==> config.mk <==
export PLATFORM = asap7
export DESIGN_NAME = affine_hfilter_6tap
export DESIGN_NICKNAME = d
export VERILOG_FILES = /design/src/rtl/affine_filter_pkg.sv /design/src/rtl/affine_tap_mult.sv /design/src/rtl/affine_hfilter_6tap.sv
export SDC_FILE = /design/constraint.sdc
export NUM_CORES = 1
export LEC_CHECK = 0
export BUFFER_PORTS_ARGS = -buffer_cell BUFx2_ASAP7_75t_R
export CORE_ASPECT_RATIO = 1.2
export CORE_MARGIN = 1.2
export CORE_UTILIZATION = 45
export CORNER = TC
export DETAILED_ROUTE_END_ITERATION = 10
export PLACE_DENSITY = 0.7
export SETUP_SLACK_MARGIN = 40.0
export SLEW_MARGIN = 20
export SYNTH_ARGS = -nofsm -noshare
export SYNTH_HDL_FRONTEND = slang
export SYNTH_SLANG_ARGS = --single-unit
==> constraint.sdc <==
# times in ps, capacitances in fF
create_clock -name clk -period 1740 [get_ports clk]
set_clock_uncertainty 20 [all_clocks]
set_input_delay 87 -clock clk [delete_from_list [all_inputs] [get_ports clk]]
set_output_delay 87 -clock clk [all_outputs]
set_load 1 [all_outputs]
==> src/rtl/affine_filter_pkg.sv <==
// Shared constants for the 6-tap affine horizontal interpolator: widths, rounding and the
// per-phase coefficient table used by the tap multipliers.
package affine_filter_pkg;

  localparam int unsigned SAMPLE_W_DEF = 8;
  localparam int unsigned ACC_W_DEF    = 16;
  localparam int unsigned NUM_TAPS     = 6;
  localparam int          ROUND_OFS    = 32;
  localparam int          NORM_SH      = 6;

  typedef enum logic {StFill, StRun} fill_st_e;

  // Stored as 8-bit signed so the +64 centre tap of phase 0 is representable.
  localparam logic signed [7:0] COEF [16][6] = '{
    '{ 8'sd0,  8'sd0,   8'sd64, 8'sd0,   8'sd0,   8'sd0},
    '{ 8'sd1, -8'sd3,   8'sd63, 8'sd4,  -8'sd2,   8'sd1},
    '{ 8'sd1, -8'sd5,   8'sd62, 8'sd8,  -8'sd3,   8'sd1},
    '{ 8'sd2, -8'sd8,   8'sd60, 8'sd13, -8'sd4,   8'sd1},
    '{ 8'sd3, -8'sd10,  8'sd58, 8'sd17, -8'sd5,   8'sd1},
    '{ 8'sd3, -8'sd11,  8'sd52, 8'sd26, -8'sd8,   8'sd2},
    '{ 8'sd2, -8'sd9,   8'sd47, 8'sd31, -8'sd10,  8'sd3},
    '{ 8'sd3, -8'sd11,  8'sd45, 8'sd34, -8'sd10,  8'sd3},
    '{ 8'sd3, -8'sd11,  8'sd40, 8'sd40, -8'sd11,  8'sd3},
    '{ 8'sd3, -8'sd10,  8'sd34, 8'sd45, -8'sd11,  8'sd3},
    '{ 8'sd3, -8'sd10,  8'sd31, 8'sd47, -8'sd9,   8'sd2},
    '{ 8'sd2, -8'sd8,   8'sd26, 8'sd52, -8'sd11,  8'sd3},
    '{ 8'sd1, -8'sd5,   8'sd17, 8'sd58, -8'sd10,  8'sd3},
    '{ 8'sd1, -8'sd4,   8'sd13, 8'sd60, -8'sd8,   8'sd2},
    '{ 8'sd1, -8'sd3,   8'sd8,  8'sd62, -8'sd5,   8'sd1},
    '{ 8'sd1, -8'sd2,   8'sd4,  8'sd63, -8'sd3,   8'sd1}
  };

endpackage

==> src/rtl/affine_tap_mult.sv <==
// One filter tap: selects this tap's coefficient by phase and multiplies the sample by it
// with a shift-add network.
module affine_tap_mult
  import affine_filter_pkg::*;
#(
  parameter int unsigned TAP      = 0,
  parameter int unsigned SAMPLE_W = SAMPLE_W_DEF,
  parameter int unsigned ACC_W    = ACC_W_DEF
) (
  input  logic [SAMPLE_W-1:0]     sample,
  input  logic [3:0]              frac_q,
  output logic signed [ACC_W-1:0] prod
);

  logic signed [7:0] coef;
  logic [7:0]        mag;
  logic [ACC_W-1:0]  acc;

  always_comb begin
    coef = COEF[frac_q][TAP];
    mag  = coef[7] ? 8'(-coef) : 8'(coef);
    acc  = '0;
    for (int b = 0; b < 8; b++) begin
      if (mag[b]) acc = acc + (ACC_W'(sample) << b);
    end
    prod = coef[7] ? -$signed(acc) : $signed(acc);
  end

endmodule

==> src/rtl/affine_hfilter_6tap.sv <==
// Streaming 6-tap 1/16-pel horizontal interpolator: sliding window, three-stage
// product / sum / round-clip pipeline, with full-pipeline freeze on output backpressure.
module affine_hfilter_6tap
  import affine_filter_pkg::*;
#(
  parameter int unsigned SAMPLE_W = SAMPLE_W_DEF,
  parameter int unsigned ACC_W    = ACC_W_DEF
) (
  input  logic                clk,
  input  logic                rst,
  input  logic                in_valid,
  output logic                in_ready,
  input  logic [SAMPLE_W-1:0] in_sample,
  input  logic                in_last,
  input  logic [3:0]          frac,
  output logic                out_valid,
  input  logic                out_ready,
  output logic [SAMPLE_W-1:0] out_sample,
  output logic                out_last
);

  logic                    stall, accept, launch;
  logic [2:0]              cnt_q;
  logic [3:0]              frac_q;
  fill_st_e                fill_st;
  logic [SAMPLE_W-1:0]     win_q   [NUM_TAPS];
  logic [SAMPLE_W-1:0]     win_nxt [NUM_TAPS];
  logic signed [ACC_W-1:0] prod    [NUM_TAPS];
  logic signed [ACC_W-1:0] p1_q    [NUM_TAPS];
  logic                    v1_q, l1_q, v2_q, l2_q;
  logic signed [ACC_W-1:0] sum_d, sum2_q, rnd, y;
  logic [SAMPLE_W-1:0]     clip;

  assign stall    = out_valid && !out_ready;
  assign in_ready = !stall;
  assign accept   = in_valid && in_ready;
  assign fill_st  = (cnt_q == 3'd6) ? StRun : StFill;
  // The accept that fills the sixth slot already completes a window.
  assign launch   = accept && (fill_st == StRun || cnt_q == 3'd5);

  always_comb begin
    for (int k = 0; k < 5; k++) win_nxt[k] = win_q[k+1];
    win_nxt[5] = in_sample;
  end

  for (genvar k = 0; k < NUM_TAPS; k++) begin : g_tap
    affine_tap_mult #(
      .TAP      (k),
      .SAMPLE_W (SAMPLE_W),
      .ACC_W    (ACC_W)
    ) u_tap (
      .sample (win_nxt[k]),
      .frac_q (frac_q),
      .prod   (prod[k])
    );
  end

  always_ff @(posedge clk) begin
    if (rst) begin
      cnt_q  <= '0;
      frac_q <= '0;
      for (int k = 0; k < NUM_TAPS; k++) win_q[k] <= '0;
    end else if (accept) begin
      for (int k = 0; k < NUM_TAPS; k++) win_q[k] <= win_nxt[k];
      if (cnt_q == 3'd0) frac_q <= frac;
      if (in_last) begin
        cnt_q <= '0;
      end else if (fill_st == StFill) begin
        cnt_q <= cnt_q + 3'd1;
      end
    end
  end

  always_comb begin
    sum_d = '0;
    for (int k = 0; k < NUM_TAPS; k++) sum_d = sum_d + p1_q[k];
  end

  always_comb begin
    rnd = sum2_q + ACC_W'(ROUND_OFS);
    y   = rnd >>> NORM_SH;
    if (y[ACC_W-1]) begin
      clip = '0;
    end else if (|y[ACC_W-2:SAMPLE_W]) begin
      clip = '1;
    end else begin
      clip = y[SAMPLE_W-1:0];
    end
  end

  always_ff @(posedge clk) begin
    if (rst) begin
      v1_q       <= 1'b0;
      l1_q       <= 1'b0;
      v2_q       <= 1'b0;
      l2_q       <= 1'b0;
      sum2_q     <= '0;
      out_valid  <= 1'b0;
      out_sample <= '0;
      out_last   <= 1'b0;
      for (int k = 0; k < NUM_TAPS; k++) p1_q[k] <= '0;
    end else if (!stall) begin
      v1_q <= launch;
      l1_q <= launch && in_last;
      if (launch) begin
        for (int k = 0; k < NUM_TAPS; k++) p1_q[k] <= prod[k];
      end
      v2_q      <= v1_q;
      l2_q      <= l1_q;
      sum2_q    <= sum_d;
      out_valid <= v2_q;
      out_last  <= l2_q;
      if (v2_q) out_sample <= clip;
    end
  end

endmodule

# After elaboration in Yosys (flattened, before gate mapping)
# Memory sizes are Yosys's and may differ from the RTL's.
# Cells that the tools add are included.
# Widths: inputs -> output; s select.
# op_classes
add_sub_neg	61
magnitude_cmp	1
n_eq_ne	3
muxes	88
n_bitwise	14
n_reduce_logical	12
# op_table
op	count
$mux 16	54
$mux 8	20
$add 16x10->16	6
$add 16x11->16	6
$add 16x12->16	6
$add 16x13->16	6
$add 16x14->16	6
$add 16x15->16	6
$add 16x9->16	6
$mux 48	2
$neg 16->16	6
$add 16x16->16	5
$neg 8->8	6
$add 16x7->16 const B	1
$or 1x1->1	12
$mux 1	10
$eq 3x3->1 const B	2
$mux 3	2
$reduce_and 2->1	3
$ge 5x5->1 const B	1
$not 4->5	1
$logic_and 1x1->1	4
$add 3x1->3 const B	1
$logic_not 3->1	1
other kinds (5)	6
# word_totals
register_bits	37
ramBits	144
rom_bits	768
in_bits	17
out_inout_bits	11
wordCells	192
n_memories	3
# memory_table
name	depth	word_bits	read_ports	rd_ports_with_merged_regs	write_ports	line_no	source
(no name shown)	16	48	1	0	0	affine_tap_mult.sv:20	coef = COEF[frac_q][TAP];
p1_q	6	16	6	0	6	affine_hfilter_6tap.sv:29	logic signed [ACC_W-1:0] p1_q [NUM_TAPS];
win_q	6	8	5	0	6	affine_hfilter_6tap.sv:26	logic [SAMPLE_W-1:0] win_q [NUM_TAPS];

# Depth between registers and ports, before layout
# Gate-level depths: netlist of the first run.
# depth
ltp_word	24
mapped_depth	46
depth_no_buf	41

# Cells and area by module
# From an unflattened synthesis of the first run, not the netlist that was laid out.
# unflattened
hier_cells	2399
area_unflattened_um2	286.060
# modules_own_cells
mod	instances	cells_each	area_per_inst_um2	seq_area_each_um2
affine_hfilter_6tap	1	906	123.259	48.989
affine_tap_mult at g_tap[2].u_tap	1	388	42.136	0.000
affine_tap_mult at g_tap[3].u_tap	1	338	37.646	0.000
affine_tap_mult at g_tap[1].u_tap	1	289	32.280	0.000
affine_tap_mult at g_tap[4].u_tap	1	283	31.230	0.000
affine_tap_mult at g_tap[0].u_tap	1	104	10.498	0.000
affine_tap_mult at g_tap[5].u_tap	1	91	9.010	0.000

# Least setup slack after synthesis of the first run
# OpenSTA, ideal clock, no wires.
# synth_timing
path_kind	reg2reg
start	reg frac_q[0]
end	mem p1_q[2][12] in the netlist's numbering
setup_time_ps	19.8
arrival_time_ps	1305.0
t_required_ps	1700.2
slack_ps	395.2
stages_incl_launch_ff	46
path_buffers	4
synth_period_minus_slack_ps	1344.8
path_cell_list	DFFHQNx1 > INVx1 > BUFx3 > OR3x1 > AO21x2 > BUFx2 > OR4x1 > OA21x2 > OA22x2 > OA211x2 > BUFx2 > FAx1 > INVx1 > AO211x2 > OA31x2 > AND4x1 > AO21x1 > BUFx2 > (+10 left out) > NAND2x1 > OR2x2 > AO31x2 > AO211x2 > AND5x1 > AND2x2 > MAJx2 > NAND2x1 > XNOR2x2 > FAx1 > NAND2x1 > INVx1 > NOR3x1 > FAx1 > INVx1 > FAx1 > AO32x1 > AO31x2
# synth_lines
item	line_no	source
start, declared	affine_hfilter_6tap.sv:24	logic [3:0] frac_q;
start signal, assigned	affine_hfilter_6tap.sv:65	if (cnt_q == 3'd0) frac_q <= frac;
end, declared	affine_hfilter_6tap.sv:29	

==> run summary, run 1 <==
=====================================================================================================
Compound-cell area share of the yosys netlist                                                   30.9%
Net Switching                                                                                0.151 mW
Simple-gate portion of the synthesized area                                                     20.9%
Number of nets in the synthesized netlist                                                       2,024
Num rows                                                                                           89
Number of nets with antenna violations after detailed routing                                       0
Slowest cell on crit path                                                                DFFHQNx1_ASAP7_75t_R
Most used cell along the critical path                                                   FAx1_ASAP7_75t_R
Post-detailed-route wirelength per cell                                                       2.46 um
CORE AREA                                                                                     487 um2
Final period demand of the worst path                                                         1512 ps
Total length of routed wires                                                                  4.90 mm
Critical Path Source                                                                        frac_q[0]
Source-to-sink clock delay at the later pin of the worst-skew pair                              80 ps
WL M2                                                                                         1.66 mm
Max incr delay on CP                                                                           128 ps
Register bit total from synthesis                                                                 147
Post-synthesis cell area                                                                      223 um2
Maximum fanout along the worst path                                                                24
Share of the synthesized netlist area taken by xor and xnor gates                               7.36%
Number of global-route vias before repair                                                      14,600
Max-slew violation count                                                                            0
Pin count of the biggest net entering global routing                                               60
Max-slew headroom                                                                               30.2%
Transition time at the pin with the least slew margin                                          224 ps
Die extent in x                                                                               22.7 um
P&R area growth vs syn                                                                          2.57%
Hold Path Class                                                                          input port to flip-flop
Synth Area per Inst                                                                         0.119 um2
Power per Cell Area                                                                       1820 nW/um2
First drt pass iteration count                                                                      4
Post-CTS setup buffer count                                                                         0
Resized cells post-CTS                                                                              0
Post-layout total power                                                                      0.416 mW
Endpoint class of the critical path                                                         flip-flop
Arr. time, crit path                                                                          1556 ps
Power share of the clock group                                                                  31.7%
Proportion of netlist area held by the largest area contributor                                 19.2%
DPL Wire Length                                                                               3.70 mm
Post-detailed-route DRC marker count                                                                0
Overall die height                                                                            26.8 um
Unrepaired setup endpoints after global routing                                                 false
Main combinational cell family by area after synthesis                                   compound AO/OA/AOI/OAI gates
Max-cap violations                                                                                  0
Kind of launch point of the worst setup path                                                flip-flop
Global Route Usage Sum                                                                          9.78%
Biggest area consumer among synthesized cells                                            DFFHQNx1_ASAP7_75t_R
Inserted Clock Buffers                                                                             17
Number of levels in the clock H-tree                                                                4
Number of DRC markers after the initial detailed-route iteration                                  455
Post-route clock period utilization                                                             86.9%
Distinct cell type count of the synthesized netlist                                                47
First-pass GRT wire length                                                                    7.70 mm
Internal power contribution                                                                  0.264 mW
Worst vdd ir                                                                                  1080 uV
Maximum clock frequency                                                                       661 MHz
Run status                                                                               complete, no violations
Final setup TNS                                                                                  0 ps
Number of ports placed on the die boundary                                                         28
Share of power burned in registers                                                              26.6%
Maximum root-to-sink buffer count                                                                   2
Leakage                                                                                        208 nW
Count of yosys warnings during synthesis                                                            2
Cell at the root of the clock tree                                                       BUFx8_ASAP7_75t_R
Clock slew at reported path FFs                                                                 16 ps
Class of the most critical setup path                                                    flip-flop to flip-flop
Share of synthesized area occupied by flip-flops and latches                                    19.2%
Port-buffer cells                                                                                  27
Vias per std cell                                                                                8.21
Ant. Diodes                                                                                         0
Clock tree from TritonCTS                                                                       built
M3 layer wire length in the routed design                                                     2.66 mm
Worst reg2reg startpoint                                                                    frac_q[0]
Power share of the combinational group                                                          41.7%
GRT overflow                                                                                        0
M4 WL                                                                                          492 um
Switching fraction of total power                                                               36.3%
Post-synthesis share of cell area spent on full adders, half adders and majority gates          12.4%
Number of cells produced by synthesis                                                           1,879
Hold-fix buffers, CTS                                                                               0
Effective utilization at floorplan                                                              45.8%
Largest cells by area after synthesis                                                    DFFHQNx1_ASAP7_75t_R, FAx1_ASAP7_75t_R, AO21x1_ASAP7_75t_R
Number of failing hold endpoints at the final stage                                                 0
Data required time at the worst endpoint                                                      1784 ps
Clock tree sinks                                                                                  147
Vias after detailed routing                                                                    16,400
Full die area                                                                                 608 um2
Launch point of the worst hold path                                                           frac[2]
Count of nets after finishing                                                                   1,948
Final setup violation count                                                                         0
Placer congestion estimate                                                                      0.576
Layout cell share with drive strength beyond 1                                                  31.8%
=====================================================================================================
==> registers in the layout, indices dropped and copies added (netlist names) <==
| name | flops |
|---|---|
| p1_q | 75 |
| win_q | 40 |
| sum2_q | 11 |
| out_sample | 8 |
| frac_q | 4 |
| cnt_q | 3 |
| l1_q | 1 |
| l2_q | 1 |
| out_last | 1 |
| out_valid | 1 |
| v1_q | 1 |
| v2_q | 1 |
==> power groups by stage <==
stage / clock, mW / combinational (mW) / sequential (mW)
after floorplan: 0 / 0.166 / 0.108
after global placement: 0 / 0.171 / 0.113
after detailed placement: 0 / 0.173 / 0.113
after CTS: 0.132 / 0.173 / 0.110
after global routing: 0.135 / 0.181 / 0.111
final: 0.132 / 0.173 / 0.110
==> cell type report <==
cell class                      instances  area (um2)
Multi-Input combinational cell       1361         159
Tap cell                              178        5.19
Clock buffer                           24        6.68
Clock inverter                          8       0.948
Sequential cell                       147        42.9
Fill cell                            2431         258
Timing Repair Buffer                   39        3.02
Inverter                              237        10.4
==> per-stage QoR <==
step / instances / instance area, um2 / setup slack (ps) / hold slack, ps / util, %
after global routing: 1994 / 228 / 176 / 16.8 / 46.9
final: 1994 / 228 / 228 / 19.1 / 46.9
after detailed placement: 1962 / 221 / 244 / 33.1 / 45.4
after CTS: 1994 / 228 / 240 / 16.5 / 46.9
after floorplan: 1879 / 223 / 395 / 30.6 / -
after global placement: 1962 / 221 / 261 / 32.3 / 45.4
==> critical path, delay by kind of cell (launching register included) <==
kind                     cells  cell delay (ps)
AND/OR/NAND/NOR             13              347
flip-flops                   1              128
XOR/XNOR                     3              111
adder cells (fa/ha/maj)      9              373
AO/OA/AOI/OAI               12              362
buffers and inverters        4              143
==> worst paths after layout <==
path / endpoint / depth (start not counted) / slack, ps
max: p1_q[2][12] / 41 / 228
min: frac_q[2] / 2 / 19
max reg2reg: p1_q[2][12] / 41 / 228
min reg2reg: p1_q[1][11] / 1 / 33
==> metal layers <==
metal	global-route usage, %	up-vias	part of all wire, %
M7	0	-	0
M6	0	0	0
M5	1.80	2	1.9
M4	1.49	70	10
M3	21.9	1007	54
M2	21.9	9281	34
M1	-	6005	-
==> layout by cell type, fill, tap and decap left out, types with 22 or more instances in the layout <==
master / synthesis / layout
OA211x2_ASAP7_75t_R: 107 / 107
OR3x1_ASAP7_75t_R: 71 / 71
AOI21x1_ASAP7_75t_R: 31 / 31
AO21x1_ASAP7_75t_R: 195 / 195
AND2x2_ASAP7_75t_R: 99 / 99
OAI22x1_ASAP7_75t_R: 26 / 26
OAI21x1_ASAP7_75t_R: 34 / 34
XNOR2x2_ASAP7_75t_R: 82 / 82
AO22x1_ASAP7_75t_R: 22 / 22
BUFx2_ASAP7_75t_R: 126 / 31
OR2x2_ASAP7_75t_R: 43 / 43
OA21x2_ASAP7_75t_R: 104 / 104
AO32x1_ASAP7_75t_R: 24 / 24
INVx1_ASAP7_75t_R: 233 / 232
DFFHQNx1_ASAP7_75t_R: 147 / 147
FAx1_ASAP7_75t_R: 128 / 128
NAND2x1_ASAP7_75t_R: 120 / 120
NOR2x1_ASAP7_75t_R: 78 / 78
AND3x1_ASAP7_75t_R: 42 / 42
==> cells by family (layout without fill, tap and decap cells) <==
group | Yosys count | in the layout
buffers and inverters | 371 | 308
AND/OR/NAND/NOR | 512 | 512
flip-flops | 147 | 147
AO/OA/AOI/OAI | 608 | 608
adder cells (fa/ha/maj) | 139 | 139
XOR/XNOR | 102 | 102
==> Yosys cell counts, drive strengths merged <==
library cell	number
NOR3	9
NAND2	120
BUF	134
OA221	2
AOI221	6
AND2	102
OR5	5
AO32	24
AOI22	5
INV	237
OA33	1
AO211	9
OR3	72
XOR2	17
OA22	9
NOR2	79
FA	128
AOI21	31
XNOR2	85
AND4	16
AOI211	5
OA31	4
OR4	18
AO221	18
DFFHQN	147
OAI21	34
AND5	4
NAND3	2
OAI22	26
AND3	42
OA211	107
AO31	4
OR2	43
MAJ	11
AO22	22
AO21	197
OA21	104
(Power assumes the default switching activity.)
==> inputs of run 2 (changes only) <==
ABC_AREA = 1   (was unset)
CORE_ASPECT_RATIO = 0.7   (was 1.2)
==> run 2 against run 1 <==
  * Clock-buffer cell count grew 2
  * Combinational power shrank 40%
  * Critical endpoint unchanged
  * Register-to-register slack gained 56 ps
  * Largest power group is now clock
  * Critical path type unchanged
  * Worst setup slack gained 56 ps
  * Via count shrank 12%
  * First-iteration DRC count shrank 16%
  * Critical path depth shrank 3
  * Global-route usage shrank 0.91 points
==> run summary, run 2 <==
=====================================================================================================
Vias per std cell                                                                                7.46   -9.1%
Class of the most critical setup path                                                    flip-flop to flip-flop
Transition time at the pin with the least slew margin                                          196 ps   -27.1 ps
Prevailing post-synth register cell                                                      DFFHQNx1_ASAP7_75t_R
Clock tree from TritonCTS                                                                       built
Largest registers                                                                        p1_q: 75 flops, win_q: 40 flops, sum2_q: 11 flops
Port-buffer cells                                                                                  27   unchanged
Number of global-route vias before repair                                                      13,000   -11%
Max-slew violation count                                                                            0   unchanged
Most common library cells after synthesis                                                INVx1_ASAP7_75t_R, AO21x1_ASAP7_75t_R, NOR2x1_ASAP7_75t_R, DFFHQNx1_ASAP7_75t_R, FAx1_ASAP7_75t_R
Pin count of the biggest net entering global routing                                               61   +1.7%
Internal power contribution                                                                  0.239 mW   -9.6%
Data required time at the worst endpoint                                                      1778 ps   -5 ps
Ant. Diodes                                                                                         0   unchanged
Final period demand of the worst path                                                         1456 ps   -55.7 ps
Simple-gate portion of the synthesized area                                                     21.0%   about the same
Num rows                                                                                           65   -27%
Proportion of netlist area held by the largest area contributor                                 21.2%   +1.9 points
Resized cells post-CTS                                                                              0   unchanged
Leakage                                                                                        200 nW   -3.8%
Post-Route Hold Slack                                                                         9.07 ps   -10.0 ps
Post-synthesis cell area                                                                      202 um2   -9.2%
Setup WS pre-CTS                                                                               301 ps   +57.5 ps
GRT overflow                                                                                        0   unchanged
Run status                                                                               complete, no violations
Most used cell along the critical path                                                   FAx1_ASAP7_75t_R
Overall die height                                                                            20.1 um   -25%
Post-CTS setup buffer count                                                                         0   unchanged
Inserted Clock Buffers                                                                             17   unchanged
Number of nets in the synthesized netlist                                                       1,909   -5.7%
First-pass GRT wire length                                                                    6.54 mm   -15%
Power share of the combinational group                                                          29.4%   -12 points
Die extent in x                                                                               27.7 um   +22%
Top delay family on crit path                                                             adder cells
Register bit total from synthesis                                                                 147   unchanged
Most common cell in the synthesized netlist                                              INVx1_ASAP7_75t_R
Post-detailed-route wirelength per cell                                                       2.10 um   -15%
Biggest area consumer among synthesized cells                                            DFFHQNx1_ASAP7_75t_R
Number of cells produced by synthesis                                                           1,764   -6.1%
Number of ports placed on the die boundary                                                         28   unchanged
Post-detailed-route DRC marker count                                                                0   unchanged
Post-layout total power                                                                      0.353 mW   -15%
Compound-cell area share of the yosys netlist                                                   27.9%   -2.9 points
Unrepaired setup endpoints after global routing                                                 false
Synth Area per Inst                                                                         0.115 um2   -3.3%
Distinct cell type count of the synthesized netlist                                                40   -15%
Largest register by flop count                                                                   p1_q
Final worst slack                                                                              284 ps   +55.7 ps
Max incr delay on CP                                                                           121 ps   -7 ps
Full die area                                                                                 559 um2   -8.1%
First drt pass iteration count                                                                      4   unchanged
Count of yosys warnings during synthesis                                                            2   unchanged
Number of DRC markers after the initial detailed-route iteration                                  382   -16%
Placed insts                                                                                    1,892   -3.6%
Final setup TNS                                                                                  0 ps   unchanged
Final setup violation count                                                                         0   unchanged
Global Route Usage Sum                                                                          8.88%   -0.91 points
Share of synthesized area occupied by flip-flops and latches                                    21.2%   +1.9 points
Max-cap violations                                                                                  0   unchanged
Async set or reset register ratio after synthesis                                                  0%   unchanged
Maximum root-to-sink buffer count                                                                   2   unchanged
Kind of launch point of the worst setup path                                                flip-flop
Share of power burned in registers                                                              29.8%   +3.2 points
Cell at the root of the clock tree                                                       BUFx8_ASAP7_75t_R
Post-Route Utilization                                                                          47.9%   +0.94 points
Slowest cell on crit path                                                                DFFHQNx1_ASAP7_75t_R
Worst vdd ir                                                                                   907 uV   -16%
Main combinational cell family by area after synthesis                                   compound AO/OA/AOI/OAI gates
Number of failing hold endpoints at the final stage                                                 0   unchanged
Finished Cell Area                                                                            212 um2   -7.0%
Layout cell share with drive strength beyond 1                                                  20.5%   -11 points
Hold-fix buffers, CTS                                                                               0   unchanged
Share of the synthesized netlist area taken by xor and xnor gates                               6.19%   -1.2 points
Hold Path Class                                                                          input port to flip-flop
Clock slew at reported path FFs                                                                 13 ps   -3 ps
Net Switching                                                                                0.114 mW   -24%
Post-synthesis share of cell area spent on full adders, half adders and majority gates          13.2%   +0.80 points
Most common cell after layout, fill and taps aside                                       INVx1_ASAP7_75t_R
# fillers                                                                                       2,232   -8.2%
Largest cells by area after synthesis                                                    DFFHQNx1_ASAP7_75t_R, FAx1_ASAP7_75t_R, AO21x1_ASAP7_75t_R
Source-to-sink clock delay at the later pin of the worst-skew pair                              82 ps   +2 ps
Maximum fanout along the worst path                                                                20   -17%
Number of nets with antenna violations after detailed routing                                       0   unchanged
Final instance count without filler cells                                                       1,926   -3.4%
Effective utilization at floorplan                                                              45.6%   -0.17 points
Arr. time, crit path                                                                          1494 ps   -61 ps
DPL Wire Length                                                                               3.25 mm   -12%
P&R area growth vs syn                                                                          5.02%
Total length of routed wires                                                                  4.05 mm   -17%
CORE AREA                                                                                     444 um2   -8.9%
Most used cells in the layout excluding fill and tap cells                               INVx1_ASAP7_75t_R, AO21x1_ASAP7_75t_R, NOR2x1_ASAP7_75t_R
Vias after detailed routing                                                                    14,400   -12%
Max-slew headroom                                                                               38.6%   +8.5 points
Power share of the clock group                                                                  40.8%   +9.1 points
Maximum clock frequency                                                                       687 MHz   +3.8%
Power per Cell Area                                                                       1660 nW/um2   -8.6%
Switching fraction of total power                                                               32.3%   -4.0 points
Endpoint class of the critical path                                                         flip-flop
WP buf/inv                                                                                          8   +4
Number of levels in the clock H-tree                                                                4   unchanged
Post-route clock period utilization                                                             83.7%   -3.2 points
Count of nets after finishing                                                                   1,895   -2.7%
Clock tree sinks                                                                                  147   unchanged
Area of placed instances                                                                      204 um2   -7.7%
Flip-flop count of the largest register after layout                                               75   unchanged
Placer congestion estimate                                                                      0.585   +1.7%
=====================================================================================================
-- run 2: per-layer routing --
layer / vias to the layer above / wire length [um] / global-route usage (%)
M3: 878 / 1800 / 16.0
M4: 54 / 474 / 2.42
M7: - / 0 / 0
M1: 5402 / - / -
M5: 2 / 48 / 1.27
M2: 8027 / 1720 / 23.7
M6: 0 / 0 / 0
-- run 2: logic make-up after synthesis --
logic type,after synthesis
adder cells (fa/ha/maj),132
flip-flops,147
buffers and inverters,422
AND/OR/NAND/NOR,461
AO/OA/AOI/OAI,524
XOR/XNOR,78
-- run 2: final cells by class --
type / instances / area, um2 / share of cell area (%)
inverters: 355 / 15.8 / 7.45
clock buffers: 26 / 7.76 / 3.65
clock inverters: 6 / 0.510 / 0.240
flip-flops and latches: 147 / 42.9 / 20.2
well taps: 163 / 4.75 / 2.24
repair buffers: 34 / 2.70 / 1.27
multi-input cells: 1195 / 138 / 65.0
-- run 2: worst paths after layout --
kind | slack (ps) | to | cells after the start | start
setup / recovery | 284 | p1_q[2][12] | 38 | frac_q[3]
hold / removal | 9 | l1_q | 2 | in_last
setup reg to reg | 284 | p1_q[2][12] | 38 | frac_q[3]
hold reg to reg | 39 | p1_q[4][8] | 1 | p1_q[4][8]
-- run 2: worst reg2reg max path: cells and delay by family, from the launching register on --
kind	cells	stage delay [ps]
AOI/OAI and AO/OA	7	182
buffers and inverters	8	260
xor gates and xnor gates	1	33
DFF	1	121
adders and majority gates	14	606
and+or+nand+nor	8	212
-- run 2: power groups by stage --
stage	clock [mW]	combinational, mW	sequential [mW]
after floorplan	0	0.0974	0.106
after global placement	0	0.102	0.108
after detailed placement	0	0.103	0.108
after CTS	0.145	0.103	0.105
after global routing	0.148	0.109	0.105
final	0.144	0.104	0.105
==> inputs of run 3 (changes only) <==
PLACE_DENSITY = 0.72   (was 0.7)
clock period = 1270 ps   (was 1740 ps; I/O delays follow)
==> run 3 against run 2 <==
  * Clock-buffer cell count is 3 lower
  * Critical path depth unchanged
  * Die area stayed put
  * Register-to-register slack worse by 240 ps
  * Non-clock buffer count grew 72
  * Largest power group unchanged
==> run summary, run 3 (synthesized netlist as in run 2, its figures left out) <==
=================================================================================
Clock tree from TritonCTS                                                   built
Leakage                                                                    210 nW   +4.9%
Minimum setup slack among reg-to-reg paths                                  46 ps   -238 ps
Overall die height                                                        20.1 um   unchanged
Largest register by flop count                                               p1_q
Vias per std cell                                                            7.36   -1.4%
Multi-input combinational cell area                                       138 um2   +0.20%
Number of global-route vias before repair                                  13,200   +1.2%
Total length of routed wires                                              4.16 mm   +2.8%
Max-slew headroom                                                           38.5%   -0.12 points
Most used cell along the critical path                               FAx1_ASAP7_75t_R
Arr. time, crit path                                                      1260 ps   -234 ps
DPL Wire Length                                                           3.24 mm   about the same
Hold Path Class                                                      input port to flip-flop
Effective utilization at floorplan                                          45.6%   unchanged
Post-detailed-route DRC marker count                                            0   unchanged
M4 track demand over resource                                               2.12%   -0.30 points
Number of levels in the clock H-tree                                            4   unchanged
Most Crowded Layer GR                                                          M2
Slowest cell on crit path                                            DFFHQNx2_ASAP7_75t_R
Largest registers                                                    p1_q: 75 flops, win_q: 40 flops, sum2_q: 11 flops
Endpoint class of the critical path                                     flip-flop
Number of ports placed on the die boundary                                     28   unchanged
CORE AREA                                                                 444 um2   unchanged
Area occupied by registers                                               42.9 um2   about the same
Worst vdd ir                                                              1240 uV   +37%
Max incr delay on CP                                                        68 ps   -53 ps
Worst reg2reg startpoint                                                frac_q[1]
Post-layout total power                                                  0.457 mW   +29%
Port-buffer cells                                                              27   unchanged
Clock slew at reported path FFs                                             13 ps   about the same
First drt pass iteration count                                                  4   unchanged
Max-slew violation count                                                        0   unchanged
Launch point of the worst hold path                                           rst
Kind of launch point of the worst setup path                            flip-flop
Post-Route Hold Slack                                                     6.42 ps   -2.65 ps
Count of nets after finishing                                               1,967   +3.8%
Num rows                                                                       65   unchanged
Ant. Diodes                                                                     0   unchanged
Power share of the clock group                                              35.6%   -5.2 points
Post-detailed-route wirelength per cell                                   2.08 um   -0.89%
Die extent in x                                                           27.7 um   unchanged
Internal power contribution                                              0.301 mW   +26%
Final instance count without filler cells                                   1,997   +3.7%
Data required time at the worst endpoint                                  1307 ps   -472 ps
Maximum fanout along the worst path                                            10   -50%
Inserted Clock Buffers                                                         17   unchanged
GR Layer Usage M3                                                           16.6%   +0.55 points
Unrepaired setup endpoints after global routing                              true
Final worst slack                                                         46.5 ps   -238 ps
Post-Route Utilization                                                      49.1%   +1.2 points
Flip-flop count of the largest register after layout                           75   unchanged
Setup WS pre-CTS                                                          1.30 ps   -300 ps
Number of failing hold endpoints at the final stage                             0   unchanged
R2r worst-path depth                                                           38   unchanged
Source-to-sink clock delay at the later pin of the worst-skew pair          81 ps   about the same
Maximum root-to-sink buffer count                                               2   unchanged
Global Route Usage Sum                                                      9.02%   +0.14 points
Max-cap violations                                                              0   unchanged
M2 capacity usage during global routing                                     24.1%   +0.37 points
Power per Cell Area                                                   2100 nW/um2   +26%
Transition time at the pin with the least slew margin                      197 ps   +0.375 ps
Net Switching                                                            0.156 mW   +37%
Power share of the combinational group                                      33.3%   +3.9 points
Endpoint of the worst hold-timing path                                  sum2_q[9]
Pin count of the biggest net entering global routing                           61   unchanged
Most used cells in the layout excluding fill and tap cells           INVx1_ASAP7_75t_R, AO21x1_ASAP7_75t_R, NOR2x1_ASAP7_75t_R
Finished Cell Area                                                        218 um2   +2.5%
Share of power burned in registers                                          31.0%   +1.2 points
Layout cell share with drive strength beyond 1                              24.2%   +3.7 points
Final period demand of the worst path                                     1224 ps   -232 ps
Placer congestion estimate                                                  0.589   +0.70%
# fillers                                                                   2,181   -2.3%
First-pass GRT wire length                                                6.60 mm   +0.86%
P&R area growth vs syn                                                      7.64%
Number of DRC markers after the initial detailed-route iteration              308   -19%
Run status                                                           complete, no violations
GRT overflow                                                                    0   unchanged
Number of nets with antenna violations after detailed routing                   0   unchanged
Area of placed instances                                                  205 um2   +0.73%
Vias after detailed routing                                                14,700   +2.3%
Full die area                                                             559 um2   unchanged
Final setup violation count                                                     0   unchanged
Capture point of the worst reg-to-reg path                            p1_q[2][12]
Worst hold path stage count                                                     3   +1
Final setup TNS                                                              0 ps   unchanged
Post-route clock period utilization                                         96.3%   +13 points
Class of the most critical setup path                                flip-flop to flip-flop
Placed insts                                                                1,909   +0.90%
Maximum clock frequency                                                   817 MHz   +19%
Clock tree sinks                                                              147   unchanged
Most common cell after layout, fill and taps aside                   INVx1_ASAP7_75t_R
Cell at the root of the clock tree                                   BUFx8_ASAP7_75t_R
Switching fraction of total power                                           34.1%   +1.8 points
=================================================================================
-- run 3: cell count changes in the layout (fill, tap and decap cells not counted), moves of 3 or more --
| cell | delta |
|---|---|
| BUFx6f_ASAP7_75t_R | +6 |
| INVx3_ASAP7_75t_R | +4 |
| BUFx3_ASAP7_75t_R | +50 |
| BUFx10_ASAP7_75t_R | -4 |
| BUFx24_ASAP7_75t_R | -3 |
| AO21x2_ASAP7_75t_R | +7 |
| BUFx2_ASAP7_75t_R | +17 |
| AO21x1_ASAP7_75t_R | -7 |
-- run 3: how the worst max path moves through the flow --
stage                          from  depth (start not counted)           to
after global placement    frac_q[1]                         38  p1_q[2][12]
after global routing      frac_q[3]                         37  p1_q[2][12]
after detailed placement  frac_q[1]                         38  p1_q[2][12]
after floorplan           frac_q[0]                         39  p1_q[2][12]
final                     frac_q[1]                         38  p1_q[2][12]
after CTS                 frac_q[1]                         38  p1_q[2][12]
-- run 3: repair_timing --
action | in CTS | in global routing
cloned | 0 | 1
resized for setup | 10 | 16
hold endpoints to repair | 14 | 0
endpoints found under the setup margin | 3 | 6
hold buffers | 14 | 0
pin swaps | 17 | 46
setup buffers | 20 | 20
-- run 3: cell type report --
type	instances	share of cell area, %
clock inverter	8	0.281
clock buffer	23	2.76
multi-input combinational	1195	63.5
inverter	355	7.29
tap	163	2.18
timing repair buffer	106	4.27
sequential	147	19.7
-- run 3: metal layers --
metal | part of all wire, % | routed length [um]
M7 | 0 | 0
M4 | 13 | 520
M5 | 0.99 | 41
M3 | 46 | 1900
M2 | 41 | 1700
M6 | 0 | 0
-- run 3: power groups by stage --
stage	clock, mW	combinational, mW	sequential, mW
after floorplan	0	0.133	0.145
after global placement	0	0.142	0.146
after detailed placement	0	0.145	0.146
after CTS	0.163	0.148	0.142
after global routing	0.169	0.159	0.142
final	0.163	0.152	0.142
-- run 3: critical path: cells and delay by family (launching register included) --
kind / cells / cell delay, ps
adders and majority gates: 14 / 559
AOI/OAI and AO/OA: 8 / 181
buffers and inverters: 8 / 163
and+or+nand+nor: 6 / 133
DFF: 1 / 68
xor gates and xnor gates: 2 / 68
